$ cat src/rtl/ib_alu_sequencer.sv
// Two-requester round-robin sequencer for the 4-bit add/sub nibble slice.
// Runs one 4*NIB-bit add or subtract serially, LSB nibble first, with a registered carry chain.
module ib_alu_sequencer #(
    parameter int NIB = 4
) (
    input  logic               CLK,
    input  logic               Reset,
    input  logic               Req0,
    input  logic               AddSub0,
    input  logic [4*NIB-1:0]   A0w,
    input  logic [4*NIB-1:0]   B0w,
    input  logic               Req1,
    input  logic               AddSub1,
    input  logic [4*NIB-1:0]   A1w,
    input  logic [4*NIB-1:0]   B1w,
    output logic               Gnt0,
    output logic               Gnt1,
    output logic               Done0,
    output logic               Done1,
    output logic [4*NIB-1:0]   Result,
    output logic               Carry,
    output logic               Zero,
    output logic               Busy
);

    localparam int W     = 4 * NIB;
    localparam int CW    = (NIB > 1) ? $clog2(NIB) : 1;
    localparam int NSLOT = 1 << CW;

    typedef enum logic [1:0] {
        ST_IDLE = 2'd0,
        ST_RUN  = 2'd1,
        ST_DONE = 2'd2
    } state_t;

    state_t         state_reg;
    logic [CW-1:0]  cnt_reg;
    logic           carry_reg;
    logic           rr_last_reg;
    logic           owner_reg;
    logic           op_reg;
    logic [W-1:0]   a_reg;
    logic [W-1:0]   b_reg;
    logic [W-1:0]   work_reg;
    logic [W-1:0]   result_reg;
    logic           carry_out_reg;
    logic           zero_reg;
    logic           gnt0_reg;
    logic           gnt1_reg;
    logic           done0_reg;
    logic           done1_reg;

    logic [3:0]     a_slot [NSLOT];
    logic [3:0]     b_slot [NSLOT];
    logic [3:0]     a_nib;
    logic [3:0]     b_nib;
    logic [4:0]     sum;
    logic [W-1:0]   word_next;
    logic           last_nib;
    logic           req_any;
    logic           win1;

    // Nibble views of the latched operands; unused slots (non-power-of-2 NIB) read as zero.
    generate
        for (genvar gi = 0; gi < NSLOT; gi++) begin : g_slot
            if (gi < NIB) begin : g_used
                assign a_slot[gi] = a_reg[4*gi +: 4];
                assign b_slot[gi] = b_reg[4*gi +: 4];
            end else begin : g_unused
                assign a_slot[gi] = 4'd0;
                assign b_slot[gi] = 4'd0;
            end
        end
    endgenerate

    assign a_nib = a_slot[cnt_reg];
    assign b_nib = b_slot[cnt_reg];
    assign sum   = {1'b0, b_nib} + {1'b0, (op_reg ? ~a_nib : a_nib)} + {4'd0, carry_reg};

    // Working word with the current nibble replaced, so the final edge can publish it whole.
    generate
        for (genvar gi = 0; gi < NIB; gi++) begin : g_word
            assign word_next[4*gi +: 4] = (cnt_reg == CW'(gi)) ? sum[3:0] : work_reg[4*gi +: 4];
        end
    endgenerate

    assign last_nib = (cnt_reg == CW'(NIB - 1));
    assign req_any  = Req0 | Req1;
    // When both request, the one not served last wins.
    assign win1     = Req1 & (~Req0 | ~rr_last_reg);

    always_ff @(posedge CLK or posedge Reset) begin
        if (Reset) begin
            state_reg     <= ST_IDLE;
            cnt_reg       <= '0;
            carry_reg     <= 1'b0;
            rr_last_reg   <= 1'b1;
            owner_reg     <= 1'b0;
            op_reg        <= 1'b0;
            a_reg         <= '0;
            b_reg         <= '0;
            work_reg      <= '0;
            result_reg    <= '0;
            carry_out_reg <= 1'b0;
            zero_reg      <= 1'b0;
            gnt0_reg      <= 1'b0;
            gnt1_reg      <= 1'b0;
            done0_reg     <= 1'b0;
            done1_reg     <= 1'b0;
        end else begin
            gnt0_reg  <= 1'b0;
            gnt1_reg  <= 1'b0;
            done0_reg <= 1'b0;
            done1_reg <= 1'b0;
            case (state_reg)
                ST_IDLE, ST_DONE: begin
                    if (req_any) begin
                        owner_reg <= win1;
                        op_reg    <= win1 ? AddSub1 : AddSub0;
                        carry_reg <= win1 ? AddSub1 : AddSub0;
                        a_reg     <= win1 ? A1w : A0w;
                        b_reg     <= win1 ? B1w : B0w;
                        work_reg  <= '0;
                        cnt_reg   <= '0;
                        gnt0_reg  <= ~win1;
                        gnt1_reg  <= win1;
                        state_reg <= ST_RUN;
                    end else begin
                        state_reg <= ST_IDLE;
                    end
                end
                ST_RUN: begin
                    work_reg  <= word_next;
                    carry_reg <= sum[4];
                    cnt_reg   <= cnt_reg + CW'(1);
                    if (last_nib) begin
                        result_reg    <= word_next;
                        carry_out_reg <= sum[4];
                        zero_reg      <= (word_next == '0);
                        done0_reg     <= ~owner_reg;
                        done1_reg     <= owner_reg;
                        rr_last_reg   <= owner_reg;
                        state_reg     <= ST_DONE;
                    end
                end
                default: state_reg <= ST_IDLE;
            endcase
        end
    end

    assign Gnt0   = gnt0_reg;
    assign Gnt1   = gnt1_reg;
    assign Done0  = done0_reg;
    assign Done1  = done1_reg;
    assign Result = result_reg;
    assign Carry  = carry_out_reg;
    assign Zero   = zero_reg;
    assign Busy   = (state_reg != ST_IDLE);

endmodule

$ cat config.mk
export PLATFORM = ihp-sg13g2
export DESIGN_NAME = ib_alu_sequencer
export DESIGN_NICKNAME = d
export VERILOG_FILES = /design/src/rtl/ib_alu_sequencer.sv
export SDC_FILE = /design/constraint.sdc
export NUM_CORES = 1
export LEC_CHECK = 0
export BUFFER_PORTS_ARGS = -buffer_cell sg13g2_buf_2
export CORE_MARGIN = 30
export CORE_UTILIZATION = 60
export CTS_CLUSTER_SIZE = 4
export DETAILED_ROUTE_END_ITERATION = 6
export GPL_TIMING_DRIVEN = 0
export PLACE_DENSITY = 0.88
export SLEW_MARGIN = 20
export SYNTH_ARGS = -nofsm -noshare
export SYNTH_HDL_FRONTEND = slang
export SYNTH_SLANG_ARGS = --single-unit
export TNS_END_PERCENT = 20
$ cat constraint.sdc
create_clock -name CLK -period 4.1 [get_ports CLK]
set_input_delay 0.615 -clock CLK [delete_from_list [all_inputs] [get_ports CLK]]
set_output_delay 0.615 -clock CLK [all_outputs]
set_load 0.01 [all_outputs]
# == Yosys cells after proc, flatten, opt, wreduce, memory -nomap -nowiden ==
# Cells that the tools add are included.
# Widths: inputs -> output; s select.
# classes
muxes,31
eq_ne,7
order_cmp,1
reduce_logical,9
n_bitwise,9
add_sub_neg,3
# ops
op,count
$mux 16,3
$mux 4,9
$pmux 16 s2,1
$bmux 4 s2,2
$logic_not 16->1,1
$mux 1,11
$pmux 2 s2,2
$eq 2x2->1 const B,3
$reduce_and 2->1,3
$add 4x4->5,1
$add 5x1->5,1
$eq 2x1->1 const B,2
$logic_not 2->1,2
$mux 2,2
$ne 2x2->1 const B,2
$not 1->1,4
$not 4->4,1
$reduce_bool 2->1,2
$ge 3x3->1 const B,1
$not 2->3,1
$add 2x1->2 const B,1
$or 1x1->1,2
$pmux 1 s2,1
$reduce_or 2->1,1
$and 1x1->1,1
# totals
regBits,78
inputBits,70
out_inout_bits,23
word_cells,76

# == Depth between registers and ports, before layout ==
# Gate-level depths: netlist of run 1.
# logic_depth
word_depth,10
depth_mapped,11
depth_no_buf,8

# == Worst setup path before layout of run 1 ==
# Ideal clock, no wire load.
# synth_timing
kind,flip-flop to flip-flop
start,register cnt_reg[0]
end,register result_reg[15] (netlist: Result[15])
period_less_slack_ns,1.493
t_arrival_ns,1.374
setup_slack_ns,2.607
stages_incl_launch_ff,11
setup_time_ns,0.119
cell_sequence,dfrbpq_1 -> buf_16 -> mux4_1 -> and2_1 -> o21ai_1 -> a22oi_1 -> buf_4 -> or4_1 -> buf_8 -> a21o_1 -> nand3_1
# synth_between
elab_chain_len,9
elab_cells_between_ends,14
classes_between,add/sub (2); eq/ne (1); mux (8); bitwise (2); reduce/logical (1)
# synth_rtl
element,line,source
start: declaration,37,logic [CW-1:0] cnt_reg;
start signal: assignment,135,cnt_reg <= cnt_reg + CW'(1);
$not 2->3 (implied by the code),"76, 77",
$bmux 4 s2,76,assign a_nib = a_slot[cnt_reg];
$mux 4 (implied by the code) (2 in a row),76,
$not 4->4,78,"assign sum = {1'b0, b_nib} + {1'b0, (op_reg ? ~a_nib : a_nib)} + {4'd0, carry_reg};"
$mux 4,78,
$add 4x4->5,78,
$add 5x1->5,78,
$mux 4,83,assign word_next[4*gi +: 4] = (cnt_reg == CW'(gi)) ? sum[3:0] : work_reg[4*gi +: 4];
end signal: assignment,137,result_reg <= word_next;
end: declaration,45,logic [W-1:0] result_reg;
# Several ways; a longest one is shown, not always the timed one. The select of a mux whose other input is x is not followed.
# A chain may end at the register's enable or synchronous reset.

# == Worst setup path after layout of run 1 ==
# layout_timing
start,register cnt_reg[0]
end,register result_reg[7] (netlist: Result[7])
# The elaborated chain is that of the path after synthesis.

==> results of run 1 <==
-- cell families after synthesis --
logic type	after synthesis	share of synthesized area, %
buffers and inverters	47	6.81
and+or+nand+nor	162	18.2
DFF	76	50.7
AOI/OAI and AO/OA	92	13.0
muxes	24	8.42
xor gates and xnor gates	15	2.96
-- worst register-to-register path, stage by stage, from the launching register on --
cell and delay (ns):
dfrbpq_1 0.21, buf_16 0.10, buf_8 0.08, buf_1 0.22
nand2_1 0.20, inv_1 0.11, nand2_1 0.07, buf_4 0.10
buf_1 0.17, inv_2 0.12, buf_2 0.13, buf_1 0.22
mux2_1 0.22
-- report_power, final --
| part | internal [mW] | switching (mW) | total [mW] |
|---|---|---|---|
| Clock | 0.296 | 0.186 | 0.483 |
| Combinational | 0.806 | 0.888 | 1.69 |
| Sequential | 1.45 | 0.132 | 1.58 |
-- cell type report --
class / instances / area [um2] / area share [%]
Clock buffer: 17 / 392 / 4.44
Clock inverter: 4 / 21.8 / 0.247
Inverter: 15 / 85.3 / 0.966
Timing Repair Buffer: 123 / 1060 / 12.0
Buffer: 32 / 415 / 4.71
Sequential cell: 76 / 3720 / 42.2
Multi-Input combinational cell: 293 / 3130 / 35.4
-- through the flow --
stage               setup WS (ns)  area (um2)  total power [mW]  util, %  instances
floorplan                    1.96        7350              2.81        -        416
global placement             1.51        8190              3.16     67.6        508
detailed placement           2.02        8410              3.27     69.5        539
CTS                          2.02        8830              3.76     72.9        560
global route                 1.84        8830              3.96     72.9        560
finish                       2.03        8830              3.76     72.9        560
-- per-layer routing --
layer	vias up	global-route usage, %	wire length, um
Metal3	209	12.4	7350
Metal2	1656	20.3	8350
Metal1	1817	-	-
Metal4	3	0.155	1190
Metal5	-	0	60
-- path summary, 6_finish.rpt --
check / startpoint / depth (start not counted) / slack [ns] / endpoint
max: cnt_reg[0] / 12 / 2.03 / Result[7]
min: Result[14] / 2 / 0.28 / Result[14]
max reg2reg: cnt_reg[0] / 12 / 2.03 / Result[7]
min reg2reg: Result[14] / 2 / 0.28 / Result[14]
max in group asynchronous: Reset / 6 / 2.76 / Result[8]
min in group asynchronous: Reset / 3 / 0.69 / cnt_reg[0]
-- cells in the final DEF (no fill, tap or decap) --
cell type / n
nand2_1: 96
buf_2: 95
dfrbpq_1: 76
buf_1: 46
a22oi_1: 36
o21ai_1: 31
buf_8: 21
inv_1: 17
nand3_1: 16
nor2_1: 15
xnor2_1: 13
mux2_1: 13
a21oi_1: 12
mux4_1: 9
buf_4: 9
a21o_1: 9
and2_1: 5
nor2b_1: 5
nor3_1: 4
nand2b_1: 4
and3_1: 3
a221oi_1: 3
nand3b_1: 2
inv_2: 2
mux2_2: 2
xor2_1: 2
or4_1: 2
or3_1: 2
nand4_1: 2
buf_16: 1
or2_2: 1
or3_2: 1
or2_1: 1
or4_2: 1
a21oi_2: 1
nor4_1: 1
nor4_2: 1
==> metrics.log, run 1 <==
[metrics] tapcells inserted: 0
[metrics] maximum number of pins on one net before global-route repair: 17
[metrics] Area growth syn-to-layout: 20.0%
[metrics] Syn Inst Count: approximately 420
[metrics] global-route usage over all layers: under 10%
[metrics] antenna violations before repair: 0
[metrics] worst vdd ir: 5860 uV
[metrics] Avg Cell Area, Syn: between 15 and 20 um2
[metrics] number of buffers inserted by hold repair at cts: 0
[metrics] setup total negative slack: 0 ns
[metrics] Worst Path Arrival: 2.29 ns
[metrics] share of Yosys cell area claimed by the top area cell type: 50.7%
[metrics] TritonCTS clock tree: done
[metrics] number of buffers created by CTS: 17
[metrics] Worst-path clk slew: ~0.030 ns
[metrics] number of gates resized after CTS: 0
[metrics] post-detailed-route DRC marker count: 0
[metrics] register area share after synthesis: about half
[metrics] Pleak: 271 nW
[metrics] number of synthesized register bits: 76
[metrics] post-route clock skew: between 0.004 and 0.005 ns
[metrics] worst slack on hold paths: roughly 0.28 ns
[metrics] via total after detailed routing: approximately 3700
[metrics] largest stage delay on the critical path: 0.22 ns
[metrics] distinct cell type count of the synthesized netlist: 37
[metrics] post-detailed-route via-to-cell ratio: ~6.6
[metrics] # fillers: approximately 530
[metrics] yosys warns: 1
[metrics] Tightest Pin Transition: between 0.3 and 0.4 ns
[metrics] CP cell instances: buf_16, buf_8, buf_1, nand2_1, inv_1, nand2_1, buf_4, buf_1, inv_2, buf_2, buf_1, mux2_1
[metrics] most frequent cell after synthesis: nand2_1
[metrics] flip-flop cell with the highest count after synthesis: dfrbpq_1
[metrics] Ant. Diodes: 0
[metrics] Horiz. Die Dim: 171 um
[metrics] Num Clock Sinks: 76
[metrics] Max Cap Violations: 0
[metrics] share of the clock period used by the worst path: between 50% and 60%
[metrics] cell occurring most often along the worst timing path: buf_1
[metrics] pins over their fanout limit: 1
[metrics] number of buffers added on ports: 92
[metrics] Pre-antenna DRT Iters: 4
[metrics] floorplan die height: 171 um
[metrics] top-level I/O count: 93
[metrics] crit path buf inv count: 9
[metrics] GRT overflow: 0
[metrics] clock period minus worst slack: 2.07 ns
[metrics] final-stage net count: around 630
[metrics] via count of the first global-routing pass: ~3600
[metrics] number of levels in the clock H-tree: 4
[metrics] mapped cell area: approximately 7400 um2
[metrics] type of the most critical hold path: register to register
[metrics] maximum clock insertion buffer count: 2
[metrics] largest fanout on the critical path: 8
[metrics] result of the run: complete, but fails checks
[metrics] HPWL reported at the end of detailed placement: roughly 14000 um
[metrics] clock latency on the worst-skew pair: 0.33 ns
[metrics] Cell Rows: 29
[metrics] leading post-synthesis cells by cell area: dfrbpq_1, nand2_1, a22oi_1
[metrics] Critical-path top delay cell: buf_1
[metrics] top cell types by occurrence after synthesis: nand2_1, dfrbpq_1, a22oi_1, o21ai_1, nand3_1
[metrics] initial drt markers: between 200 and 250
[metrics] required time at the worst-slack endpoint: 4.31 ns
[metrics] unrepaired setup endpoints after global routing: no
[metrics] endpoint class of the critical path: register
[metrics] Syn Nets: 486
[metrics] setup repair bufs after CTS: 0
[metrics] largest area contributor in the synthesized netlist: dfrbpq_1
[metrics] weighted congestion at the end of routability-driven global placement: around 0.56
[metrics] pwr/cell area: between 400 and 500 nW/um2
[metrics] violations in the final reports: max-fanout violations
[metrics] Max Fclk: a little under 500 MHz
[metrics] initial core utilization: between 60% and 70%
[metrics] Final Hold Viols: 0
[metrics] cell chosen for the clock root: buf_4
[metrics] WL/cell: 30.3 um
[metrics] Rel. slew slack: between 80 and 90%
[metrics] core area: 12100 um2
[metrics] CP Launch Type: register
[metrics] first-pass GRT wire length: between 20000 and 30000 um
[metrics] final number of setup-violating endpoints: 0
[metrics] Total Routed Length: between 15000 and 20000 um
[metrics] share of post-route cells with drive strength above 1: 24.1%
[metrics] gate family responsible for the most delay along the worst path: buffers and inverters
[metrics] total die area: between 20000 and 30000 um2
[metrics] remaining antenna violation count after routing: 0
[metrics] Worst Setup Path Type: register to register
[metrics] count of final max-slew check failures: 0
Power figures use the tool's default switching activity.
==> run 2, diff against run 1 <==
- CORE_UTILIZATION: 60 -> 50
- PLACE_DENSITY: 0.88 -> 0.78
- clock period: 4.1 -> 1.8 ns (I/O delays scaled with it)
==> run 2 against run 1 <==
The run still ends with max-fanout violations unresolved. Sequential share of layout area fell by 0.28 points. Critical path type unchanged. Count of clock-buffer cells in the layout did not move. First-iteration DRC count fell by 2.2%. Setup slack got worse by 1.9 ns. Via count fell by 3.2%. Wire length fell by 0.98%. Global-route usage fell by 1.3 points.
==> metrics.log, run 2 (synthesis gave the netlist of run 1 again) <==
[metrics] result of the run: complete, but fails checks
[metrics] violations in the final reports: max-fanout violations
[metrics] WL/cell: 29.8 um (-1.7%)
[metrics] weighted congestion at the end of routability-driven global placement: 0.558 (-0.75%)
[metrics] maximum clock insertion buffer count: 2 (unchanged)
[metrics] type of the most critical hold path: primary input to register
[metrics] number of levels in the clock H-tree: 4 (unchanged)
[metrics] CP Launch Type: register
[metrics] unrepaired setup endpoints after global routing: no
[metrics] global-route usage over all layers: 6.73% (-1.3 points)
[metrics] cell chosen for the clock root: buf_4
[metrics] final-stage net count: 632 (+0.64%)
[metrics] setup slack of the critical path after layout: 0.114 ns (-1.91 ns)
[metrics] post-detailed-route DRC marker count: 0 (unchanged)
[metrics] antenna violations before repair: 0 (unchanged)
[metrics] number of standard cells in the final layout excluding fillers: 564 (+0.71%)
[metrics] worst slack on hold paths: 0.0887 ns (-0.196 ns)
[metrics] post-detailed-route via-to-cell ratio: 6.32 (-3.9%)
[metrics] largest fanout on the critical path: 8 (unchanged)
[metrics] start point of the worst hold path: B0w[14]
[metrics] final number of setup-violating endpoints: 0 (unchanged)
[metrics] tapcells inserted: 0 (unchanged)
[metrics] Horiz. Die Dim: 181 um (+6.2%)
[metrics] floorplan die height: 181 um (+6.2%)
[metrics] endpoint class of the critical path: register
[metrics] Cell Rows: 32 (+10%)
[metrics] via count of the first global-routing pass: 3616 (-0.80%)
[metrics] Worst Path Arrival: 1.89 ns (-0.40 ns)
[metrics] initial drt markers: 219 (-2.2%)
[metrics] via total after detailed routing: 3567 (-3.2%)
[metrics] Pre-antenna DRT Iters: 4 (unchanged)
[metrics] number of buffers added on ports: 92 (unchanged)
[metrics] post-route clock skew: 0.00816 ns (+0.00392 ns)
[metrics] Max Cap Violations: 0 (unchanged)
[metrics] HPWL reported at the end of detailed placement: 13300 um (-2.2%)
[metrics] post-place setup slack: -0.263 ns (-2.29 ns)
[metrics] clock period minus worst slack: 1.69 ns (-0.388 ns)
[metrics] total die area: 32900 um2 (+13%)
[metrics] share of the clock period used by the worst path: 93.7% (+43 points)
[metrics] worst flop-to-flop path startpoint: cnt_reg[0]
[metrics] Metal3 Wirelength: 7850 um (+6.7%)
[metrics] Final Hold Viols: 0 (unchanged)
[metrics] required time at the worst-slack endpoint: 2.00 ns (-2.31 ns)
[metrics] maximum number of pins on one net before global-route repair: 17 (unchanged)
[metrics] GRT overflow: 0 (unchanged)
[metrics] most used cells in the layout excluding fill and tap cells: buf_2, nand2_1, dfrbpq_1, buf_1, a22oi_1
[metrics] number of buffers created by CTS: 17 (unchanged)
[metrics] leading cell type in the layout, fill and taps excluded: buf_2
[metrics] count of final max-slew check failures: 0 (unchanged)
[metrics] Max Fclk: 593 MHz (+23%)
[metrics] Total Routed Length: 16800 um (-0.98%)
[metrics] Area growth syn-to-layout: 20.9%
[metrics] TritonCTS clock tree: done
[metrics] first-pass GRT wire length: 25000 um (-3.5%)
[metrics] core area: 14600 um2 (+21%)
[metrics] clock latency on the worst-skew pair: 0.34 ns (about the same)
[metrics] Worst Setup SP: cnt_reg[0]
[metrics] Tightest Pin Transition: 0.335 ns (-0.0211 ns)
[metrics] share of post-route cells with drive strength above 1: 25.2% (+1.1 points)
[metrics] Ant. Diodes: 0 (unchanged)
[metrics] flop-to-flop setup slack: 0.11 ns (-1.91 ns)
[metrics] top-level I/O count: 93 (unchanged)
[metrics] Rel. slew slack: 86.6% (+0.84 points)
[metrics] wl on Metal2: 8320 um (-0.45%)
[metrics] instance count after placement with tap cells included: 540 (+0.19%)
[metrics] Num Clock Sinks: 76 (unchanged)
[metrics] Worst Setup Path Type: register to register
[metrics] initial core utilization: 50.2% (-11 points)
[metrics] pins over their fanout limit: 1 (unchanged)
[metrics] remaining antenna violation count after routing: 0 (unchanged)
[metrics] DR WL Metal4: 630 um (-47%)
[metrics] Worst-path clk slew: 0.04 ns (about the same)
[metrics] setup total negative slack: 0 ns (unchanged)
run 2: final cells by class:
| class | instances | area, um2 |
|---|---|---|
| buffer | 32 | 415 |
| clock buffer | 17 | 392 |
| clock inverter | 4 | 21.8 |
| fill | 756 | 5740 |
| inverter | 15 | 87.1 |
| multi-input combinational | 293 | 3130 |
| sequential | 76 | 3720 |
| timing repair buffer | 127 | 1120 |
run 2: timing repair:
item                       in CTS  in global routing
hold buffers                    0                  0
setup buffers                   1                  2
pin swaps                       2                  2
setup endpoints to repair      17                  7
resized for setup               6                  4
run 2: worst paths after layout:
path	to	cells after the start
min in group asynchronous	op_reg	3
min reg2reg	Result[9]	2
max in group asynchronous	work_reg[3]	7
max	Zero	12
min	b_reg[14]	3
max reg2reg	Zero	12
run 2: per-layer routing:
layer | part of all wire, % | vias up | global-route usage, %
Metal3 | 47 | 122 | 11.2
Metal4 | 3.8 | 0 | 0.120
Metal1 | - | 1809 | -
Metal2 | 50 | 1636 | 16.1
Metal5 | 0 | - | 0
run 2: critical path, stage by stage (launching register included):
cell and delay [ns]:
dfrbpq_2 0.20, buf_16 0.09, buf_8 0.08, buf_8 0.09
mux4_1 0.22, buf_4 0.10, xnor2_1 0.13, buf_8 0.11
nand3_1 0.05, a21oi_2 0.07, nor4_2 0.16, nand4_1 0.16
o21ai_1 0.11
run 2: metrics by stage:
stage,utilization [%],instance area (um2)
after CTS,60.5,8860
after detailed placement,57.5,8420
after floorplan,-,7350
final,60.8,8890
after global routing,60.8,8890
after global placement,56.0,8190
Power of run 2 is left out: the tool's default activity adds up to more than one toggle a clock period on the data nets, which glitch-free logic cannot reach.
==> run 3, diff against run 2 <==
- CELL_PAD_IN_SITES_DETAIL_PLACEMENT: unset -> 0
- CELL_PAD_IN_SITES_GLOBAL_PLACEMENT: unset -> 2
- CORE_UTILIZATION: 50 -> 33
- PLACE_DENSITY: 0.78 -> unset
- PLACE_DENSITY_LB_ADDON: unset -> 0.1
==> run 3 against run 2 <==
The flow still finishes with violations (max-fanout violations). Via count down 1.2%. Global-route usage is 0.71 points lower. Non-clock buffer count rose by 13. Worst hold slack better by 0.043 ns. Setup slack lost 0.00058 ns. Largest cell class unchanged.
==> metrics.log, run 3 (synthesis gave the netlist of run 1 again) <==
[metrics] area used by multi-input combinational logic: 3140 um2 (+0.12%)
[metrics] worst flop-to-flop path startpoint: cnt_reg[0]
[metrics] setup slack of the critical path after layout: 0.113 ns (-0.000581 ns)
[metrics] DR WL Metal4: 359 um (-43%)
[metrics] maximum number of pins on one net before global-route repair: 17 (unchanged)
[metrics] number of levels in the clock H-tree: 4 (unchanged)
[metrics] Tightest Pin Transition: 0.277 ns (-0.0578 ns)
[metrics] Worst-path clk slew: 0.03 ns (about the same)
[metrics] tapcells inserted: 0 (unchanged)
[metrics] largest fanout on the critical path: 8 (unchanged)
[metrics] Final Hold Viols: 0 (unchanged)
[metrics] Worst Setup Path Type: register to register
[metrics] post-detailed-route DRC marker count: 0 (unchanged)
[metrics] top-level I/O count: 93 (unchanged)
[metrics] setup total negative slack: 0 ns (unchanged)
[metrics] via count of the first global-routing pass: 3843 (+6.3%)
[metrics] core area: 21900 um2 (+50%)
[metrics] initial drt markers: 151 (-31%)
[metrics] initial core utilization: 33.5% (-17 points)
[metrics] type of the most critical hold path: primary input to register
[metrics] Horiz. Die Dim: 209 um (+15%)
[metrics] Metal3 Wirelength: 9000 um (+15%)
[metrics] number of buffers inserted by hold repair at cts: 0 (unchanged)
[metrics] start point of the worst hold path: B0w[6]
[metrics] final number of setup-violating endpoints: 0 (unchanged)
[metrics] fin util: 43.1% (-18 points)
[metrics] cell chosen for the clock root: buf_8
[metrics] result of the run: complete, but fails checks
[metrics] weighted congestion at the end of routability-driven global placement: 0.541 (-2.9%)
[metrics] WL/cell: 34.3 um (+15%)
[metrics] share of the clock period used by the worst path: 93.7% (about the same)
[metrics] antenna violations before repair: 0 (unchanged)
[metrics] total die area: 43800 um2 (+33%)
[metrics] HPWL reported at the end of detailed placement: 15600 um (+17%)
[metrics] number of buffers created by CTS: 17 (unchanged)
[metrics] clock period minus worst slack: 1.69 ns (+0.000581 ns)
[metrics] post-place setup slack: -0.476 ns (-0.213 ns)
[metrics] post-detailed-route via-to-cell ratio: 6.11 (-3.4%)
[metrics] count of final max-slew check failures: 0 (unchanged)
[metrics] Pre-antenna DRT Iters: 4 (unchanged)
[metrics] maximum clock insertion buffer count: 2 (unchanged)
[metrics] unrepaired setup endpoints after global routing: yes
[metrics] wl on Metal2: 10400 um (+25%)
[metrics] TritonCTS clock tree: done
[metrics] Area growth syn-to-layout: 28.7%
[metrics] global-route usage over all layers: 6.02% (-0.71 points)
[metrics] CP Launch Type: register
[metrics] share of post-route cells with drive strength above 1: 25.3% (+0.13 points)
[metrics] area of all sequential standard cells: 3720 um2 (unchanged)
[metrics] floorplan die height: 209 um (+15%)
[metrics] leading cell type in the layout, fill and taps excluded: buf_2
[metrics] pins over their fanout limit: 1 (unchanged)
[metrics] worst slack on hold paths: 0.132 ns (+0.0433 ns)
[metrics] number of buffers added on ports: 92 (unchanged)
[metrics] Num Clock Sinks: 76 (unchanged)
[metrics] most used cells in the layout excluding fill and tap cells: buf_2, nand2_1, dfrbpq_1, buf_1, a22oi_1
[metrics] Max Cap Violations: 0 (unchanged)
[metrics] required time at the worst-slack endpoint: 1.97 ns (-0.03 ns)
[metrics] first-pass GRT wire length: 29100 um (+16%)
[metrics] Worst Path Arrival: 1.86 ns (-0.03 ns)
[metrics] via total after detailed routing: 3525 (-1.2%)
[metrics] violations in the final reports: max-fanout violations
[metrics] remaining antenna violation count after routing: 0 (unchanged)
[metrics] final-stage net count: 645 (+2.1%)
[metrics] # fillers: 1350 (+79%)
[metrics] GRT overflow: 0 (unchanged)
[metrics] Total Routed Length: 19800 um (+18%)
[metrics] endpoint class of the critical path: register
[metrics] Cell Rows: 39 (+22%)
[metrics] Worst Setup SP: cnt_reg[0]
[metrics] Max Fclk: 593 MHz (about the same)
[metrics] Ant. Diodes: 0 (unchanged)
[metrics] Rel. slew slack: 88.9% (+2.3 points)
[metrics] clock latency on the worst-skew pair: 0.30 ns (-0.04 ns)
[metrics] post-route clock skew: 0.00342 ns (-0.00474 ns)
==> run 3: cell count changes in the layout (fill, tap and decap cells not counted) <==
cell	previous run	this run
buf_1	46	56
buf_16	1	20
buf_4	10	9
buf_8	22	7
inv_2	3	2
inv_4	0	1
nor2_1	15	14
nor2_2	0	1
==> run 3: final timing paths <==
path,slack [ns],cells past startpoint,to
setup reg to reg,0.11,11,Result[15]
setup / recovery,0.11,11,Result[15]
min in group asynchronous,0.38,3,owner_reg
hold / removal,0.13,3,b_reg[6]
hold reg to reg,0.28,2,work_reg[14]
max in group asynchronous,0.81,5,Gnt0
==> run 3: critical path: stages (launching register included) <==
cell and delay (ns):
dfrbpq_2 0.20, buf_16 0.08, buf_8 0.07, mux4_1 0.30
and2_1 0.12, o21ai_1 0.09, a22oi_1 0.10, buf_4 0.11
or4_1 0.23, buf_8 0.10, a21o_1 0.12, nand3_1 0.04
==> run 3: metrics by stage <==
step	cell area (um2)	cells
global placement	8190	508
floorplan	7350	416
finish	9460	577
global route	9460	577
CTS	9270	562
detailed placement	8410	539
==> run 3: routing by layer <==
metal	vias to the layer above	GRT usage, %	part of all wire [%]
Metal2	1635	14.7	53
Metal3	51	9.88	46
Metal4	0	0	1.8
Metal5	-	0	0
Metal1	1839	-	-
==> run 3: repair_timing <==
action,CTS,global route
pin swaps,5,11
setup buffers,2,15
gates resized for setup,13,8
endpoints found under the setup margin,30,1
==> run 3: layout make-up <==
class / instances / share of cell area [%]
Sequential cell: 76 / 39.4
Multi-Input combinational cell: 293 / 33.1
Timing Repair Buffer: 140 / 13.8
Clock buffer: 17 / 7.92
Buffer: 32 / 4.62
Inverter: 15 / 0.959
Clock inverter: 4 / 0.230
Power of run 3 is left out for the same reason.
